==> config.mk <==
export PLATFORM = asap7
export DESIGN_NAME = alarm_ctrl_flat
export DESIGN_NICKNAME = d
export VERILOG_FILES = /design/src/rtl/watch_pkg.sv /design/src/rtl/alarm_ctrl_if.sv /design/src/rtl/alarm_ctrl_bcd2_inc.sv /design/src/rtl/alarm_ctrl.sv /design/src/flat_wrapper.sv
export SDC_FILE = /design/constraint.sdc
export NUM_CORES = 1
export LEC_CHECK = 0
export BUFFER_PORTS_ARGS = -buffer_cell BUFx2_ASAP7_75t_R
export CAP_MARGIN = 20
export CORE_UTILIZATION = 60
export CORNER = TC
export CTS_BUF_LIST = BUFx4_ASAP7_75t_R
export DETAILED_ROUTE_END_ITERATION = 6
export MAX_ROUTING_LAYER = M5
export PLACE_DENSITY = 0.79
export RECOVER_POWER = 25
export SLEW_MARGIN = 20
export SYNTH_ARGS = -nofsm -noshare
export SYNTH_HDL_FRONTEND = slang
export SYNTH_SLANG_ARGS = --single-unit
==> constraint.sdc <==
# times in ps, capacitances in fF
create_clock -name clk -period 400 [get_ports clk]
set_input_delay 20 -clock clk [delete_from_list [all_inputs] [get_ports clk]]
set_output_delay 20 -clock clk [all_outputs]
set_load 2 [all_outputs]
==> src/rtl/watch_pkg.sv <==
// Shared types and constants for the watch alarm controller.
// Optional feature macro: ALARM_SNOOZE_EN adds the SNOOZE state.
package watch_pkg;

`ifdef ALARM_SNOOZE_EN
  typedef enum logic [2:0] {IDLE, EDIT_H, EDIT_M, RING, SNOOZE} state_t;
`else
  typedef enum logic [1:0] {IDLE, EDIT_H, EDIT_M, RING} state_t;
`endif

  // editSel codes (drive the blinking digit pair on the display)
  localparam logic [1:0] SEL_NONE  = 2'b00;
  localparam logic [1:0] SEL_HOURS = 2'b01;
  localparam logic [1:0] SEL_MINS  = 2'b10;

  localparam int HOUR_MAX = 23;
  localparam int MIN_MAX  = 59;

  // Alarm time as four BCD digits, HH:MM
  typedef struct packed {
    logic [3:0] h1;
    logic [3:0] h0;
    logic [3:0] m1;
    logic [3:0] m0;
  } bcdTime_t;

  function automatic logic [1:0] selFor(state_t s);
    case (s)
      EDIT_H:  return SEL_HOURS;
      EDIT_M:  return SEL_MINS;
      default: return SEL_NONE;
    endcase
  endfunction

endpackage

==> src/rtl/alarm_ctrl_if.sv <==
// Button/tick/match inputs and display/alarm outputs of alarm_ctrl.
//  slave  : controller side (inputs are buttons, tick, match)
//  master : environment side (buttons, tick source, comparator, display)
interface alarm_ctrl_if;
  logic       tick1Hz;
  logic       btnMode;
  logic       btnNext;
  logic       btnInc;
  logic       alarmMatch;
  logic [3:0] editH1;
  logic [3:0] editH0;
  logic [3:0] editM1;
  logic [3:0] editM0;
  logic       alarmSet;
  logic       alarmEnable;
  logic       ringing;
  logic [1:0] editSel;

  modport slave (
    input  tick1Hz, btnMode, btnNext, btnInc, alarmMatch,
    output editH1, editH0, editM1, editM0, alarmSet, alarmEnable, ringing, editSel
  );

  modport master (
    output tick1Hz, btnMode, btnNext, btnInc, alarmMatch,
    input  editH1, editH0, editM1, editM0, alarmSet, alarmEnable, ringing, editSel
  );
endinterface

==> src/rtl/alarm_ctrl_bcd2_inc.sv <==
// bcd2_inc: combinational two-digit BCD increment that wraps to 00 after LIMIT.
//  inHi/inLo   : current tens/units digit
//  outHi/outLo : incremented value
module bcd2_inc #(
  parameter int LIMIT = 59
) (
  input  logic [3:0] inHi,
  input  logic [3:0] inLo,
  output logic [3:0] outHi,
  output logic [3:0] outLo
);
  localparam logic [3:0] LIM_HI = 4'(LIMIT / 10);
  localparam logic [3:0] LIM_LO = 4'(LIMIT % 10);

  always_comb begin
    outHi = inHi;
    outLo = inLo + 4'd1;
    if (inHi == LIM_HI && inLo == LIM_LO) begin
      outHi = 4'd0;
      outLo = 4'd0;
    end else if (inLo == 4'd9) begin
      outHi = inHi + 4'd1;
      outLo = 4'd0;
    end
  end
endmodule

==> src/rtl/alarm_ctrl.sv <==
// alarm_ctrl: mode/sequencing controller for the watch alarm.
//  clk, reset : clock, async active-high reset
//  bus.slave  : tick1Hz, btnMode/btnNext/btnInc pulses, alarmMatch level in;
//               edit digits, alarmSet pulse, alarmEnable, ringing, editSel out
// Optional feature macro: ALARM_SNOOZE_EN (snooze on btnInc while ringing).
// All outputs are registered and reflect the state entered on the last edge.
module alarm_ctrl
  import watch_pkg::*;
#(
  parameter int RING_SECS   = 60,
  parameter int SNOOZE_SECS = 300,
  parameter int MAX_SNOOZE  = 3,
  parameter int CNT_W       = 9
) (
  input  logic        clk,
  input  logic        reset,
  alarm_ctrl_if.slave bus
);

  state_t     state, nextState;
  bcdTime_t   editT, savedT;
  logic [CNT_W-1:0] secCnt;
  logic       matchQ, enQ, setQ, ringQ;
  logic [1:0] selQ;
  logic       rise;
  logic       incH, incM, commit, abort, toggleEn, cntInc;
  logic [3:0] hNxt1, hNxt0, mNxt1, mNxt0;

`ifdef ALARM_SNOOZE_EN
  localparam int SNZ_W = $clog2(MAX_SNOOZE + 1);
  logic [SNZ_W-1:0] snoozeCnt;
  logic             snzInc;
`else
  logic unusedCfg;
  assign unusedCfg = ^{SNOOZE_SECS[0], MAX_SNOOZE[0]};
`endif

  // Only a fresh match edge can start ringing; a level left high after
  // dismissal or across an edit session never re-triggers.
  assign rise = bus.alarmMatch & ~matchQ;

  bcd2_inc #(.LIMIT(HOUR_MAX)) uHourInc (
    .inHi(editT.h1), .inLo(editT.h0), .outHi(hNxt1), .outLo(hNxt0)
  );
  bcd2_inc #(.LIMIT(MIN_MAX)) uMinInc (
    .inHi(editT.m1), .inLo(editT.m0), .outHi(mNxt1), .outLo(mNxt0)
  );

  always_comb begin
    nextState = state;
    incH      = 1'b0;
    incM      = 1'b0;
    commit    = 1'b0;
    abort     = 1'b0;
    toggleEn  = 1'b0;
    cntInc    = 1'b0;
`ifdef ALARM_SNOOZE_EN
    snzInc    = 1'b0;
`endif
    case (state)
      IDLE: begin
        if (bus.btnMode)           toggleEn  = 1'b1;
        else if (bus.btnNext)      nextState = EDIT_H;
        else if (rise && enQ)      nextState = RING;
      end
      EDIT_H: begin
        if (bus.btnMode) begin
          abort     = 1'b1;
          nextState = IDLE;
        end else if (bus.btnNext)  nextState = EDIT_M;
        else if (bus.btnInc)       incH      = 1'b1;
      end
      EDIT_M: begin
        if (bus.btnMode) begin
          abort     = 1'b1;
          nextState = IDLE;
        end else if (bus.btnNext) begin
          commit    = 1'b1;
          nextState = IDLE;
        end else if (bus.btnInc)   incM      = 1'b1;
      end
      RING: begin
        // Buttons take precedence over a coincident tick.
        if (bus.btnMode || bus.btnNext) nextState = IDLE;
`ifdef ALARM_SNOOZE_EN
        else if (bus.btnInc) begin
          if (32'(snoozeCnt) < MAX_SNOOZE) begin
            nextState = SNOOZE;
            snzInc    = 1'b1;
          end else begin
            nextState = IDLE;
          end
        end
`else
        else if (bus.btnInc)       nextState = IDLE;
`endif
        else if (bus.tick1Hz) begin
          if (secCnt == CNT_W'(RING_SECS - 1)) nextState = IDLE;
          else                                 cntInc    = 1'b1;
        end
      end
`ifdef ALARM_SNOOZE_EN
      SNOOZE: begin
        if (bus.btnMode || bus.btnNext) nextState = IDLE;
        else if (bus.tick1Hz) begin
          if (secCnt == CNT_W'(SNOOZE_SECS - 1)) nextState = RING;
          else                                   cntInc    = 1'b1;
        end
      end
`endif
      default: nextState = IDLE;
    endcase
  end

  always_ff @(posedge clk or posedge reset) begin
    if (reset) begin
      state     <= IDLE;
      matchQ    <= 1'b0;
      editT     <= '0;
      savedT    <= '0;
      secCnt    <= '0;
      enQ       <= 1'b0;
      setQ      <= 1'b0;
      ringQ     <= 1'b0;
      selQ      <= SEL_NONE;
`ifdef ALARM_SNOOZE_EN
      snoozeCnt <= '0;
`endif
    end else begin
      state  <= nextState;
      matchQ <= bus.alarmMatch;
      setQ   <= commit;
      ringQ  <= (nextState == RING);
      selQ   <= selFor(nextState);

      if (toggleEn)    enQ <= ~enQ;
      else if (commit) enQ <= 1'b1;

      // Every state change restarts the second counter.
      if (nextState != state) secCnt <= '0;
      else if (cntInc)        secCnt <= secCnt + 1'b1;

      if (abort)      editT <= savedT;
      else if (incH) begin
        editT.h1 <= hNxt1;
        editT.h0 <= hNxt0;
      end else if (incM) begin
        editT.m1 <= mNxt1;
        editT.m0 <= mNxt0;
      end

      if (commit) savedT <= editT;

`ifdef ALARM_SNOOZE_EN
      if (state == IDLE && nextState == RING) snoozeCnt <= '0;
      else if (snzInc)                        snoozeCnt <= snoozeCnt + 1'b1;
`endif
    end
  end

  assign bus.editH1      = editT.h1;
  assign bus.editH0      = editT.h0;
  assign bus.editM1      = editT.m1;
  assign bus.editM0      = editT.m0;
  assign bus.alarmSet    = setQ;
  assign bus.alarmEnable = enQ;
  assign bus.ringing     = ringQ;
  assign bus.editSel     = selQ;

endmodule

==> src/flat_wrapper.sv <==
// flat-port wrapper written by rule: the top's interface ports become plain ports
module alarm_ctrl_flat import watch_pkg::*;
#(
  parameter int RING_SECS   = 60,
  parameter int SNOOZE_SECS = 300,
  parameter int MAX_SNOOZE  = 3,
  parameter int CNT_W       = 9
)
  (clk, reset, bus_tick1Hz, bus_btnMode, bus_btnNext, bus_btnInc, bus_alarmMatch, bus_editH1, bus_editH0, bus_editM1, bus_editM0, bus_alarmSet, bus_alarmEnable, bus_ringing, bus_editSel);
  alarm_ctrl_if bus_i ();
  input  logic clk;
  input  logic reset;
  input wire logic [$bits(bus_i.tick1Hz)-1:0] bus_tick1Hz;
  input wire logic [$bits(bus_i.btnMode)-1:0] bus_btnMode;
  input wire logic [$bits(bus_i.btnNext)-1:0] bus_btnNext;
  input wire logic [$bits(bus_i.btnInc)-1:0] bus_btnInc;
  input wire logic [$bits(bus_i.alarmMatch)-1:0] bus_alarmMatch;
  output wire logic [$bits(bus_i.editH1)-1:0] bus_editH1;
  output wire logic [$bits(bus_i.editH0)-1:0] bus_editH0;
  output wire logic [$bits(bus_i.editM1)-1:0] bus_editM1;
  output wire logic [$bits(bus_i.editM0)-1:0] bus_editM0;
  output wire logic [$bits(bus_i.alarmSet)-1:0] bus_alarmSet;
  output wire logic [$bits(bus_i.alarmEnable)-1:0] bus_alarmEnable;
  output wire logic [$bits(bus_i.ringing)-1:0] bus_ringing;
  output wire logic [$bits(bus_i.editSel)-1:0] bus_editSel;
  assign bus_i.tick1Hz = bus_tick1Hz;
  assign bus_i.btnMode = bus_btnMode;
  assign bus_i.btnNext = bus_btnNext;
  assign bus_i.btnInc = bus_btnInc;
  assign bus_i.alarmMatch = bus_alarmMatch;
  assign bus_editH1 = bus_i.editH1;
  assign bus_editH0 = bus_i.editH0;
  assign bus_editM1 = bus_i.editM1;
  assign bus_editM0 = bus_i.editM0;
  assign bus_alarmSet = bus_i.alarmSet;
  assign bus_alarmEnable = bus_i.alarmEnable;
  assign bus_ringing = bus_i.ringing;
  assign bus_editSel = bus_i.editSel;
  alarm_ctrl #(.RING_SECS(RING_SECS), .SNOOZE_SECS(SNOOZE_SECS), .MAX_SNOOZE(MAX_SNOOZE), .CNT_W(CNT_W)) u_core (.clk(clk), .reset(reset), .bus(bus_i));
endmodule
==> asap7_excerpts/config.mk <==
# From asap7/config.mk (excerpt)
# The design's config.mk overrides what is set with ?=.
export DONT_USE_CELLS          = *x1p*_ASAP7* *xp*_ASAP7*
export DONT_USE_CELLS          += SDF* ICG*
export IO_PLACER_H             ?= M4
export IO_PLACER_V             ?= M5
export MIN_ROUTING_LAYER       ?= M2
export MIN_CLK_ROUTING_LAYER   ?= M4
export MAX_ROUTING_LAYER       ?= M7
==> asap7_excerpts/tech.lef <==
# From asap7/lef/asap7_tech_1x_201209.lef (excerpt)
LAYER M1
  TYPE ROUTING ;
  DIRECTION VERTICAL ;
  PITCH 0.036 ;
  WIDTH 0.018 ;
END M1
LAYER M2
  TYPE ROUTING ;
  DIRECTION HORIZONTAL ;
  WIDTH 0.018 ;
  PITCH 0.045 0.036 ;
END M2
LAYER M3
  TYPE ROUTING ;
  DIRECTION VERTICAL ;
  PITCH 0.036 ;
  WIDTH 0.018 ;
END M3
LAYER M4
  TYPE ROUTING ;
  DIRECTION HORIZONTAL ;
  PITCH 0.048 ;
  WIDTH 0.024 ;
END M4
LAYER M5
  TYPE ROUTING ;
  DIRECTION VERTICAL ;
  PITCH 0.048 ;
  WIDTH 0.024 ;
END M5
LAYER M6
  TYPE ROUTING ;
  DIRECTION HORIZONTAL ;
  PITCH 0.064 ;
  WIDTH 0.032 ;
END M6
LAYER M7
  TYPE ROUTING ;
  DIRECTION VERTICAL ;
  PITCH 0.064 ;
  WIDTH 0.032 ;
  TYPE ROUTING ;
  DIRECTION VERTICAL ;
END M7
# From asap7/lef/asap7sc7p5t_28_R_1x_220121a.lef (excerpt)
SITE asap7sc7p5t
  CLASS CORE ;
  SIZE 0.054 BY 0.270 ;
END asap7sc7p5t
==> asap7_excerpts/setRC.tcl <==
# From asap7/setRC.tcl (excerpt)
# Resistance in kohm and capacitance in fF, per um of wire. Final timing uses extracted values instead.
set_layer_rc -layer M2 -resistance 4.62311E-02 -capacitance 1.84542E-01
set_layer_rc -layer M3 -resistance 3.63251E-02 -capacitance 1.53955E-01
set_layer_rc -layer M4 -resistance 2.03083E-02 -capacitance 1.89434E-01
set_layer_rc -layer M5 -resistance 1.93005E-02 -capacitance 1.71593E-01
set_layer_rc -layer M6 -resistance 1.18619E-02 -capacitance 1.76146E-01
set_layer_rc -layer M7 -resistance 1.25311E-02 -capacitance 1.47030E-01
set_wire_rc -signal -resistance 3.23151E-02 -capacitance 1.73323E-01
set_wire_rc -clock -resistance 5.13971E-02 -capacitance 1.44549E-01
==> asap7_excerpts/cells.lib <==
/* An excerpt, not the whole library; the values are those that the flow read. Cells: for some kinds
   of gate, the type with the most instances after synthesis (run 1). Some cells of the worst setup
   path after synthesis (run 1) are included. Delay tables are given for some arcs of that path, cut
   to the rows and columns near its slews and loads. Where several tables fit an arc's edges, the
   slowest sets its delay; tables that set no delay on this path are left out. Further tables are
   examples, with their first few index points only. All files have the units and conditions of the
   first. Everything else is left out. */
/* asap7/lib/NLDM/asap7sc7p5t_AO_RVT_TT_nldm_211120.lib.gz */
library (asap7sc7p5t_AO_RVT_TT_nldm_211120) {
  delay_model : table_lookup;
  capacitive_load_unit (1,ff);
  leakage_power_unit : "1pW";
  time_unit : "1ps";
  voltage_unit : "1V";
  input_threshold_pct_fall : 50;
  input_threshold_pct_rise : 50;
  nom_temperature : 25;
  nom_voltage : 0.7;
  output_threshold_pct_fall : 50;
  output_threshold_pct_rise : 50;
  slew_lower_threshold_pct_fall : 10;
  slew_lower_threshold_pct_rise : 10;
  slew_upper_threshold_pct_fall : 90;
  slew_upper_threshold_pct_rise : 90;
  operating_conditions (PVT_0P7V_25C) {
    process : 1;
    temperature : 25;
    voltage : 0.7;
  }
  cell (AO21x1_ASAP7_75t_R) {
    area : 0.08748;
    leakage_power () {
      value : 121.333;
    }
    pin (Y) {
      direction : output;
      function : "(A1 * A2) + (B)";
    }
    pin (A1) {
      direction : input;
      capacitance : 0.556025;
    }
    pin (A2) {
      direction : input;
      capacitance : 0.57002;
    }
    pin (B) {
      direction : input;
      capacitance : 0.570737;
    }
  }
}
/* asap7/lib/NLDM/asap7sc7p5t_INVBUF_RVT_TT_nldm_220122.lib.gz */
library (asap7sc7p5t_INVBUF_RVT_TT_nldm_211120) {
  cell (INVx1_ASAP7_75t_R) {
    area : 0.04374;
    leakage_power () {
      value : 51.1588;
    }
    pin (Y) {
      direction : output;
      function : "!A";
    }
    pin (A) {
      direction : input;
      capacitance : 0.619928;
    }
  }
}
/* asap7/lib/NLDM/asap7sc7p5t_OA_RVT_TT_nldm_211120.lib.gz */
library (asap7sc7p5t_OA_RVT_TT_nldm_211120) {
  power_lut_template (power_template_7x7_x1) {
    variable_1 : input_transition_time;
    variable_2 : total_output_net_capacitance;
  }
  cell (OA21x2_ASAP7_75t_R) {
    area : 0.10206;
    leakage_power () {
      value : 177.822;
    }
    pin (Y) {
      direction : output;
      function : "(A1 * B) + (A2 * B)";
      internal_power () {
        related_pin : "B";
        when : "(!A1 * A2)";
        rise_power (power_template_7x7_x1) {
          index_1 ("5, 10");
          index_2 ("1.44, 2.88, 5.76");
          values ( \
            "0.171632, 0.179926, 0.188341", \
            "0.167973, 0.176017, 0.184647" \
          );
        }
      }
    }
    pin (A1) {
      direction : input;
      capacitance : 0.554684;
    }
    pin (A2) {
      direction : input;
      capacitance : 0.584891;
    }
    pin (B) {
      direction : input;
      capacitance : 0.572654;
    }
  }
}
/* asap7/lib/NLDM/asap7sc7p5t_SEQ_RVT_TT_nldm_220123.lib */
library (asap7sc7p5t_SEQ_RVT_TT_nldm_220123) {
  lu_table_template (delay_template_7x7) {
    variable_1 : input_net_transition;
    variable_2 : total_output_net_capacitance;
  }
  power_lut_template (passive_power_template_7x1) {
    variable_1 : input_transition_time;
  }
  cell (DFFASRHQNx1_ASAP7_75t_R) {
    area : 0.37908;
    leakage_power () {
      value : 288.555;
    }
    pin (QN) {
      direction : output;
      function : "IQN";
      timing () {
        related_pin : "CLK";
        timing_sense : non_unate;
        timing_type : rising_edge;
        cell_fall (delay_template_7x7) {
          index_1 ("5, 10, 20");
          index_2 ("2.88, 5.76, 11.52, 23.04");
          values ( \
            "67.2161, 80.6453, 102.26, 141.037", \
            "68.9454, 82.3745, 103.994, 142.767", \
            "72.3062, 85.7377, 107.359, 146.133" \
          );
        }
      }
    }
    pin (CLK) {
      direction : input;
      capacitance : 0.462899;
      internal_power () {
        when : "(!D * !RESETN * !SETN * !QN)";
        rise_power (passive_power_template_7x1) {
          index_1 ("5, 10, 20");
          values ( \
            "0.267014, 0.264108, 0.259228" \
          );
        }
      }
    }
    pin (D) {
      direction : input;
      capacitance : 0.561679;
    }
    pin (RESETN) {
      direction : input;
      capacitance : 0.73979;
    }
    pin (SETN) {
      direction : input;
      capacitance : 1.07945;
    }
    ff (IQN,IQNN) {
      clear : "!SETN";
      clocked_on : "CLK";
      next_state : "!D";
      preset : "!RESETN";
    }
  }
}
/* asap7/lib/NLDM/asap7sc7p5t_SIMPLE_RVT_TT_nldm_211120.lib.gz */
library (asap7sc7p5t_SIMPLE_RVT_TT_nldm_211120) {
  lu_table_template (delay_template_7x7_x1) {
    variable_1 : input_net_transition;
    variable_2 : total_output_net_capacitance;
  }
  cell (AND2x2_ASAP7_75t_R) {
    area : 0.08748;
    pin (Y) {
      direction : output;
      function : "(A * B)";
      timing () {
        related_pin : "B";
        timing_sense : positive_unate;
        timing_type : combinational;
        cell_rise (delay_template_7x7_x1) {
          index_1 ("5, 10, 20");
          index_2 ("1.44, 2.88");
          values ( \
            "19.3874, 22.9997", \
            "21.042, 24.6474", \
            "24.0901, 27.6689" \
          );
        }
      }
    }
    pin (A) {
      direction : input;
      capacitance : 0.483326;
    }
    pin (B) {
      direction : input;
      capacitance : 0.526322;
    }
  }
  cell (OR3x1_ASAP7_75t_R) {
    area : 0.08748;
    pin (Y) {
      direction : output;
      function : "(A) + (B) + (C)";
      timing () {
        related_pin : "C";
        timing_sense : positive_unate;
        timing_type : combinational;
        cell_fall (delay_template_7x7_x1) {
          index_1 ("10, 20, 40");
          index_2 ("1.44, 2.88, 5.76");
          values ( \
            "32.6708, 38.621, 48.8835", \
            "34.7543, 40.6799, 50.9759", \
            "38.4776, 44.4442, 54.7112" \
          );
        }
      }
    }
    pin (A) {
      direction : input;
      capacitance : 0.591509;
    }
    pin (B) {
      direction : input;
      capacitance : 0.553062;
    }
    pin (C) {
      direction : input;
      capacitance : 0.553348;
    }
  }
  cell (OR5x1_ASAP7_75t_R) {
    area : 0.11664;
    pin (Y) {
      direction : output;
      function : "(A) + (B) + (C) + (D) + (E)";
      timing () {
        related_pin : "E";
        timing_sense : positive_unate;
        timing_type : combinational;
        cell_fall (delay_template_7x7_x1) {
          index_1 ("20, 40");
          index_2 ("0.72, 1.44, 2.88");
          values ( \
            "48.4148, 52.9409, 60.2208", \
            "51.6454, 56.1852, 63.4548" \
          );
        }
      }
    }
    pin (A) {
      direction : input;
      capacitance : 0.516661;
    }
    pin (B) {
      direction : input;
      capacitance : 0.469667;
    }
    pin (C) {
      direction : input;
      capacitance : 0.468006;
    }
    pin (D) {
      direction : input;
      capacitance : 0.468636;
    }
    pin (E) {
      direction : input;
      capacitance : 0.505944;
    }
  }
  cell (XOR2x2_ASAP7_75t_R) {
    area : 0.16038;
    pin (Y) {
      direction : output;
      function : "(A * !B) + (!A * B)";
      timing () {
        related_pin : "B";
        timing_sense : negative_unate;
        timing_type : combinational;
        when : "A";
        cell_rise (delay_template_7x7_x1) {
          index_1 ("10, 20");
          index_2 ("1.44, 2.88");
          values ( \
            "34.2749, 38.0655", \
            "37.7394, 41.5295" \
          );
        }
      }
    }
    pin (A) {
      direction : input;
      capacitance : 0.920837;
    }
    pin (B) {
      direction : input;
      capacitance : 0.972031;
    }
  }
}
* Word level (Yosys, flattened, before mapping)
Index checks and enable logic that the tools add are counted.
** Operators by class
- Add/subtract/negate cells :: 5
- Eq/ne operators :: 14
- Multiplexer cells :: 45
- Bitwise gates (word level) :: 3
- Reduce and logical (&&, ||, !) cells :: 15
** Operators with widths (count)
- 2-to-1 mux 4 bit :: 8
- 2-to-1 mux 8 bit :: 3
- 2-to-1 mux 2 bit :: 11
- 2-to-1 mux 1 bit :: 18
- 2-to-1 mux 9 bit :: 2
- adder 4 x 1 -> 4 bit (second input constant) :: 4
- 2-to-1 mux 16 bit :: 1
- adder 9 x 1 -> 9 bit (second input constant) :: 1
- == test 9 x 6 -> 1 bit (second input constant) :: 1
- == test 2 bit (second input constant) :: 4
- == test 4 x 2 -> 1 bit (second input constant) :: 2
- == test 4 bit (second input constant) :: 2
- one-hot mux 2 bit (4 select lines) :: 1
- nonzero test 2 bit :: 4
- nonzero test 3 bit :: 2
- == test 2 x 1 -> 1 bit (second input constant) :: 2
- == test 4 x 3 -> 1 bit (second input constant) :: 1
- one-hot mux 2 bit (2 select lines) :: 1
- AND reduction 2 bit :: 2
- logical AND 1 bit :: 3
- AND reduction 3 bit :: 1
- logical NOT 2 bit :: 1
- inequality test 2 bit :: 1
- inequality test 2 bit (second input constant) :: 1
- 4 further kinds :: 5
** Storage, ports and cells
- Bits in registers :: 49
- Output and inout port bits :: 21

* Longest topological paths before layout
Gate-level depths: netlist (run 1).
- Depth in word-level cells :: 9
- Depth in mapped cells :: 7

* Cells and area by module
Synthesis (run 1) repeated with hierarchy kept, for this count alone.
** Unflattened totals
- Cells, all modules :: 273
- Area total of the unflattened synthesis :: 39.730 um^2
** By module, submodules not included
- alarm_ctrl :: times used 1, cells an instance 222, area an instance 34.817 um^2
- bcd2_inc at u_core.uHourInc :: times used 1, cells an instance 25, area an instance 2.464 um^2
- bcd2_inc at u_core.uMinInc :: times used 1, cells an instance 26, area an instance 2.449 um^2

* Worst setup path after synthesis (run 1)
Ideal clock, no wire load.
- Kind :: register to register
- Start point :: register u_core.state[0]
- End point :: register u_core.secCnt[8]
- Data arrival time :: 268.1 ps
- Path slack :: 113.0 ps
- Cell stages (with the launch flop) :: 6
- Period minus slack after synthesis :: 287.0 ps
- Path through :: DFFASRHQNx1 > OR3x1 > OR3x1 > OR5x1 > XOR2x2 > AND2x2
** On the way
- Word-level cells in the longest chain between the ends :: 7
- Elaborated cells on any way between the ends :: 20
- Classes of those cells :: 4 x eq/ne; 14 x mux; 2 x reduce/logical
** RTL lines
- from (decl) :: line alarm_ctrl.sv:20 : state_t state, nextState;
- from (signal assigned) :: line alarm_ctrl.sv:130 : state <= nextState;
- 2-to-1 mux 2 bit :: line alarm_ctrl.sv:98 : if (secCnt == CNT_W'(RING_SECS - 1)) nextState = IDLE;
- 2-to-1 mux 2 bit :: line alarm_ctrl.sv:97 : else if (bus.tick1Hz) begin
- 2-to-1 mux 2 bit :: line alarm_ctrl.sv:95 : else if (bus.btnInc) nextState = IDLE;
- 2-to-1 mux 2 bit :: line alarm_ctrl.sv:84 : if (bus.btnMode || bus.btnNext) nextState = IDLE;
- one-hot mux 2 bit (4 select lines) :: line alarm_ctrl.sv:60 : case (state)
- inequality test 2 bit :: line alarm_ctrl.sv:140 : if (nextState != state) secCnt <= '0;
- 2-to-1 mux 9 bit or nonzero test 2 bit (tied branches)
- to (signal assigned) :: line alarm_ctrl.sv:141 : else if (cntInc) secCnt <= secCnt + 1'b1;
- to (decl) :: line alarm_ctrl.sv:22 : logic [CNT_W-1:0] secCnt;
Several ways; a longest one is shown, not always the timed one.
A chain may end at the register's enable or synchronous reset.

* Final worst setup path (run 1)
- Start point :: register u_core.state[0]
- End point :: register u_core.savedT[6] (netlist bit)
** On the way
- Word-level cells in the longest chain between the ends :: 2
** RTL lines
- == test 2 bit :: line alarm_ctrl.sv:60
- 2-to-1 mux 1 bit :: line alarm_ctrl.sv:60
- via u_core.commit :: line alarm_ctrl.sv:26 : logic incH, incM, commit, abort, toggleEn, cntInc;
- to (signal assigned) :: line alarm_ctrl.sv:152 : if (commit) savedT <= editT;
- to (decl) :: line alarm_ctrl.sv:21 : bcdTime_t editT, savedT;
The timed path passes the listed nets, and every way through them passes these cells.

* The excerpt's cells in the synthesized netlist (run 1)
** Instances and area
- DFFASRHQNx1 :: count 49, area 18.575 um^2
- INVx1 :: count 29, area 1.268 um^2
- OA21x2 :: count 23, area 2.347 um^2
- AO21x1 :: count 19, area 1.662 um^2
- OR3x1 :: count 19, area 1.662 um^2
- AND2x2 :: count 15, area 1.312 um^2
- XOR2x2 :: count 6, area 0.962 um^2
- OR5x1 :: count 6, area 0.700 um^2
- types not in the excerpt (26) :: count 104, area 10.731 um^2
- all cells :: count 270, area 39.220 um^2

* Slew, load and delay along the worst setup path after synthesis (run 1)
Ideal clock, no wire load.
** Start of the path
- Kind :: register to register
- Clock arrival at the launching flip-flop :: 0.0 ps
** Arc by arc
- DFFASRHQNx1 :: pins CLK->QN, edge in and out rise->fall, input transition 0.0 ps, fanout 8, load 5.92 fF, arc delay 79.5 ps, arrival at the output 79.5 ps
- OR3x1 :: pins A->Y, edge in and out fall->fall, input transition 57.5 ps, fanout 3, load 1.54 fF, arc delay 42.8 ps, arrival at the output 122.4 ps
- OR3x1 :: pins C->Y, edge in and out fall->fall, input transition 18.6 ps, fanout 5, load 3.13 fF, arc delay 41.3 ps, arrival at the output 163.6 ps
- OR5x1 :: pins E->Y, edge in and out fall->fall, input transition 27.7 ps, fanout 1, load 0.96 fF, arc delay 51.2 ps, arrival at the output 214.8 ps
- XOR2x2 :: pins B->Y, edge in and out fall->rise, input transition 18.3 ps, fanout 1, load 0.53 fF, arc delay 34.7 ps, arrival at the output 249.6 ps
- AND2x2 :: pins B->Y, edge in and out rise->rise, input transition 9.0 ps, fanout 1, load 0.56 fF, arc delay 18.5 ps, arrival at the output 268.1 ps
** End of the path
- Data arrival time :: 268.1 ps
- Required time :: 381.1 ps
- Path slack :: 113.0 ps

==> reports/metrics.yaml, run 1 <==
layout:
  multi_input_area_sq_um: 18.0
  diodes: 0
  drive_gt1_frac: 0.293
  fin_cells: 406
  nFillCells: 357
  nets: 354
  fin_area_sq_um: 45.2
  regArea_sq_um: 18.6
  synthToLayoutAreaGrowth_pct: 15.2
die:
  die_width_um: 10.1
  fp.dieH_um: 10.1
  floorplan.die_area_sq_um: 102
  rows: 29
  ios: 28
  start_util: 0.623
  fp.coreArea_sq_um: 63.0
yosys:
  netlist_area_sq_um: 39.2
  ys.warnings.count: 1
  yosys.area.top_type: "DFFASRHQNx1"
  synth_area_leaders: "DFFASRHQNx1, OA21x2, AO21x1"
  async_flop_share: 1.00
  synth.top_cell.area_share: 0.474
  seq_area_frac_synth: 0.474
  syn_avg_cell_area_sq_um: 0.145
  syn_inst: 270
  ys_ff_latch: 49
  yosys.cell_types.count: 34
  synthFlopType: "DFFASRHQNx1"
hold_path:
  hold_start: "bus_btnInc"
  hold_class: "in2reg"
sta:
  setup_tns_ps: 0
  timing.fmax_mhz: 3240
  drv_slew: 50
  relSlewSlack: -0.299
  finalHoldViolCount: 0
  rsz0062_at_grt: "no"
  skew_ps: 3.64
  post-route-min-period_ps: 309
  tightest_slew_ps: 416
  fin_crit_sh: 0.772
  setup_viol_count_final: 0
critical_path:
  critPathCaptureType: "register"
  path_class: "reg2reg"
  cp_max_fo: 23
  critPathLaunch: "u_core.state[0]$_DFF_PP0_"
  rr_startpoint: "u_core.state[0]$_DFF_PP0_"
  required_ps: 442
  worstPathArrival_ps: 351
  start_kind: "register"
cts:
  cts_made_buffers: 5
  clk_pin_slew_worst_paths_ps: 28
  hold_buffers: 3
  cts.sinks: 49
  ctsResizeCount: 0
  htree_levels: 2
  cts_setup_buffers: 0
  cts_tree: "built"
  root_buffer: "BUFx4"
  clock_latency_ps: 58
  clockBufferDepth: 2
detailed_routing:
  vias: 2787
  wl_per_cell_um: 1.69
  drt_iter0_drc: 80
  drc: 0
  wl_m4_um: 59
  drt-total-wl_um: 685
  wirelength_m2_um: 270
  firstDrtPassIters: 3
  postRouteAntennaNets: 0
  wl_m3_um: 334
  routed_via_density: 6.86
power_and_ir_drop:
  pwr_density_cell_nw_per_um2: 12100
  ir_drop_v: 0.00281
  leakage_nw: 30.1
placement:
  numPlacedInstances: 395
  post_dp_cell_area_sq_um: 44.2
  io_buffers: 27
  dp_hpwl_um: 508
  place_congestion: 0.577
grt:
  overflow: 0
  grt_pass1_wl_um: 1130
  grt_max_degree: 50
  gr-usage-all-layers: 0.112
  grt_pass1_vias: 2462
run_status:
  status: "finished, violations left"
  violations: "slew limit"
flow_run:
  maxCapViolCount: 0
## Yosys cell counts (3+ instances only)
cell / n
AND2x2: 15
AND3x1: 8
AND4x1: 3
AO21x1: 19
AO221x1: 4
AO32x1: 5
AOI21x1: 9
BUFx2: 4
BUFx3: 3
DFFASRHQNx1: 49
INVx1: 29
INVx2: 5
NAND2x1: 19
NOR2x1: 6
OA211x2: 3
OA21x2: 23
OAI21x1: 6
OR2x2: 5
OR3x1: 19
OR4x1: 8
OR5x1: 6
XOR2x2: 6
## where the power goes
part           leakage, nW  internal (mW)  switching [mW]
sequential            8.38          0.198          0.0474
combinational         20.8          0.109           0.117
clock                0.921         0.0296          0.0474
## critical path, cell delays in order (launching register included)
cell and delay (ps):
DFFASRHQNx1 90, INVx3 24, OR3x1 48, OR2x2 67, INVx2 33, OA21x2 29
## stage by stage
step | hold slack [ps] | total power, mW | setup WS (ps) | utilization
2_1_floorplan | 9.62 | 0.425 | 113 | -
3_5_place_dp | 26.5 | 0.474 | 98.9 | 0.702
3_3_place_gp | 26.5 | 0.472 | 103 | 0.702
5_1_grt | 8.44 | 0.567 | 81.3 | 0.717
6_report | 7.27 | 0.548 | 91.2 | 0.717
4_1_cts | 5.24 | 0.549 | 93.2 | 0.718
## final timing paths
check | to | slack (ps) | depth (start not counted)
min in group asynchronous | u_core.bus.ringing$_DFF_PP0_ | 65 | 2
max in group asynchronous | u_core.secCnt[7]$_DFFE_PP0P_ | 269 | 2
worst min-delay path | u_core.state[1]$_DFF_PP0_ | 7 | 3
worst max register to register | u_core.savedT[6]$_DFFE_PP0P_ | 91 | 5
worst min register to register | u_core.bus.editH0[2]$_DFFE_PP0P_ | 59 | 1
worst max-delay path | u_core.savedT[6]$_DFFE_PP0P_ | 91 | 5
## area by class of cell
cell class                 instances  area share
sequential                        49       0.411
multi-input combinational        175       0.398
timing repair buffer              32      0.0523
tie                               49      0.0474
tap                               58      0.0374
inverter                          35      0.0361
clock buffer                       6      0.0135
clock inverter                     2     0.00387
## placed cells by master (no fill, tap or decap)
cell	Yosys	final
AND2x2	15	15
AND3x1	8	8
AND4x1	3	3
AND4x2	1	1
AND5x1	2	2
AO21x1	19	19
AO221x1	4	4
AO32x1	5	5
AOI211x1	1	1
AOI21x1	9	9
BUFx2	4	30
BUFx3	3	2
BUFx4	0	6
DFFASRHQNx1	49	49
INVx1	29	29
INVx2	5	5
INVx3	1	1
INVx4	0	2
NAND2x1	19	19
NOR2x1	6	6
NOR3x1	1	1
OA211x2	3	3
OA21x2	23	23
OA22x2	1	1
OAI21x1	6	6
OAI22x1	1	1
OR2x2	5	5
OR3x1	19	19
OR4x1	8	8
OR5x1	6	6
TIEHIx1	1	49
XNOR2x1	2	2
XNOR2x2	2	2
XOR2x2	6	6
## state kept, by name (all words and copies together), names as in the netlist
signal and flops:
u_core.bus.editH1 4, u_core.savedT 16, u_core.bus.alarmEnable 1, u_core.bus.editM1 4, u_core.bus.alarmSet 1, u_core.bus.editSel 2, u_core.matchQ 1, u_core.bus.ringing 1
u_core.secCnt 9, u_core.state 2, u_core.bus.editH0 4, u_core.bus.editM0 4
## logic make-up (layout without fill, tap and decap cells)
group | after synthesis | in the layout | share of synthesized area
AOI/OAI and AO/OA | 72 | 72 | 0.197
xor gates and xnor gates | 10 | 10 | 0.0416
buffers and inverters | 45 | 75 | 0.0662
DFF | 49 | 49 | 0.474
other | 1 | 49 | 0.00112
and+or+nand+nor | 93 | 93 | 0.220
## metal layers
metal | track usage | vias to the layer above | share of wire
M4 | 0.0187 | 21 | 0.086
M3 | 0.166 | 178 | 0.49
M6 | - | 0 | 0
M7 | - | - | 0
M5 | 0.0249 | 0 | 0.031
M1 | - | 1037 | -
M2 | 0.214 | 1551 | 0.39
No activity file was read; power rests on OpenSTA's default activity.
==> run 2: changes to the inputs <==
==> constraint.sdc (replaced) <==
# times in ps, capacitances in fF
create_clock -name clk -period 290 [get_ports clk]
set_input_delay 14.5 -clock clk [delete_from_list [all_inputs] [get_ports clk]]
set_output_delay 14.5 -clock clk [all_outputs]
set_load 2 [all_outputs]
==> reports/metrics.yaml, run 2 (synthesis results as in run 1) <==
run_status:
  status: "finished, violations left"
  violations: "slew limit"
flow_run:
  maxCapViolCount: 0
layout:
  top_regs: "u_core.savedT: 16 flops, u_core.secCnt: 9 flops"
  largest_reg_flops: 16
  nets: 365
  final_cell_mix: "DFFASRHQNx1, TIEHIx1, BUFx2"
  drive_gt1_frac: 0.315
  nFillCells: 358
  diodes: 0
  fin_cells: 417
  regMostFlops: "u_core.savedT"
  synthToLayoutAreaGrowth_pct: 17.8
cts:
  clockBufferDepth: 2
  cts_made_buffers: 5
  clk_pin_slew_worst_paths_ps: 26
  clock_latency_ps: 58
  cts_tree: "built"
  cts_setup_buffers: 0
  cts.sinks: 49
  root_buffer: "BUFx4"
  htree_levels: 2
placement:
  numPlacedInstances: 406
  dp_hpwl_um: 506
  place_congestion: 0.590
  pre_cts_ws_ps: 8.34
  io_buffers: 27
die:
  fp.coreArea_sq_um: 63.0
  floorplan.die_area_sq_um: 102
  rows: 29
  start_util: 0.623
  fp.dieH_um: 10.1
  die_width_um: 10.1
  ios: 28
power_and_ir_drop:
  ir_drop_v: 0.00420
  power_mw: 0.764
  leakage_nw: 32.1
  pwr_density_cell_nw_per_um2: 16500
detailed_routing:
  drt-total-wl_um: 670
  wirelength_m2_um: 265
  wl_m3_um: 322
  drt_iter0_drc: 60
  postRouteAntennaNets: 0
  drc: 0
  firstDrtPassIters: 4
  wl_per_cell_um: 1.61
  vias: 2771
  wl_m4_um: 62
  routed_via_density: 6.65
critical_path:
  crit_chain: "OR3x1 > OR3x1 > OR5x1 > XOR2x2 > AND2x2"
  critPathCaptureType: "register"
  path_class: "reg2reg"
  start_kind: "register"
  required_ps: 333
  slowest_delay_ps: 75
  cp_max_fo: 5
  worstPathArrival_ps: 324
  cpMostUsedCell: "OR3x1"
  cp_slowest_cell: "DFFASRHQNx1"
sta:
  post-route-min-period_ps: 281
  fin_crit_sh: 0.971
  setup_viol_count_final: 0
  rsz0062_at_grt: "no"
  tightest_slew_ps: 406
  timing.hold.ws_ps: 3.13
  drv_slew: 50
  finalHoldViolCount: 0
  relSlewSlack: -0.268
  setup_tns_ps: 0
  setup_ws_ps: 8.53
  skew_ps: 3.97
  timing.fmax_mhz: 3550
grt:
  gr-usage-all-layers: 0.111
  overflow: 0
  grt_pass1_wl_um: 1130
  grt_max_degree: 50
  grt_pass1_vias: 2530
hold_path:
  hold_class: "in2reg"
## run 2: cell count changes in the layout (fill, tap and decap cells not counted)
cell,before,now
BUFx3,2,13
OR2x2,5,4
OR2x4,0,1
## run 2: worst max-delay path: cells and delay by family, from the launching register on
family	cells	cell delay [ps]
AND/OR/NAND/NOR	4	156
flip-flops	1	75
XOR/XNOR	1	35
## run 2: report_power, final
group          switching, mW  internal (mW)  total, mW
clock                 0.0654         0.0409      0.106
sequential            0.0612          0.273      0.334
combinational          0.165          0.158      0.324
## run 2: final cells by class
class | instances | area, sq um | share of cell area
Tie cell | 49 | 2.14 | 0.0464
Inverter | 35 | 1.63 | 0.0354
Clock buffer | 6 | 0.612 | 0.0133
Sequential cell | 49 | 18.6 | 0.402
Multi-Input combinational cell | 175 | 18.0 | 0.390
Timing Repair Buffer | 43 | 3.32 | 0.0720
Tap cell | 58 | 1.69 | 0.0366
Clock inverter | 2 | 0.175 | 0.00379
## run 2: metal layers
layer | part of all wire | vias up | global-route usage
M1 | - | 1060 | -
M2 | 0.40 | 1536 | 0.212
M3 | 0.48 | 149 | 0.165
M4 | 0.093 | 26 | 0.0207
M5 | 0.030 | 0 | 0.0224
M6 | 0 | 0 | -
M7 | 0 | - | -
## run 2: worst paths after layout
kind	from	endpoint	slack, ps	depth (start not counted)
setup / recovery	u_core.state[0]$_DFF_PP0_	u_core.secCnt[8]$_DFFE_PP0P_	9	5
hold / removal	bus_btnInc	u_core.state[1]$_DFF_PP0_	3	3
setup reg to reg	u_core.state[0]$_DFF_PP0_	u_core.secCnt[8]$_DFFE_PP0P_	9	5
hold reg to reg	u_core.savedT[10]$_DFFE_PP0P_	u_core.bus.editH0[2]$_DFFE_PP0P_	59	1
max in group asynchronous	reset	u_core.bus.editM1[3]$_DFFE_PP0P_	170	2
min in group asynchronous	reset	u_core.secCnt[5]$_DFFE_PP0P_	60	2
## run 2: what timing repair did
item	4_1_cts	5_1_grt
endpoints found under the hold margin	1	0
gates resized for setup	0	1
hold buffers	3	0
setup endpoints to repair	0	5
## run 2: through the flow
stage	instance area, sq um	utilization
2_1_floorplan	41.3	-
3_3_place_gp	45.2	0.717
3_5_place_dp	45.2	0.717
4_1_cts	46.2	0.733
5_1_grt	46.2	0.733
6_report	46.2	0.733
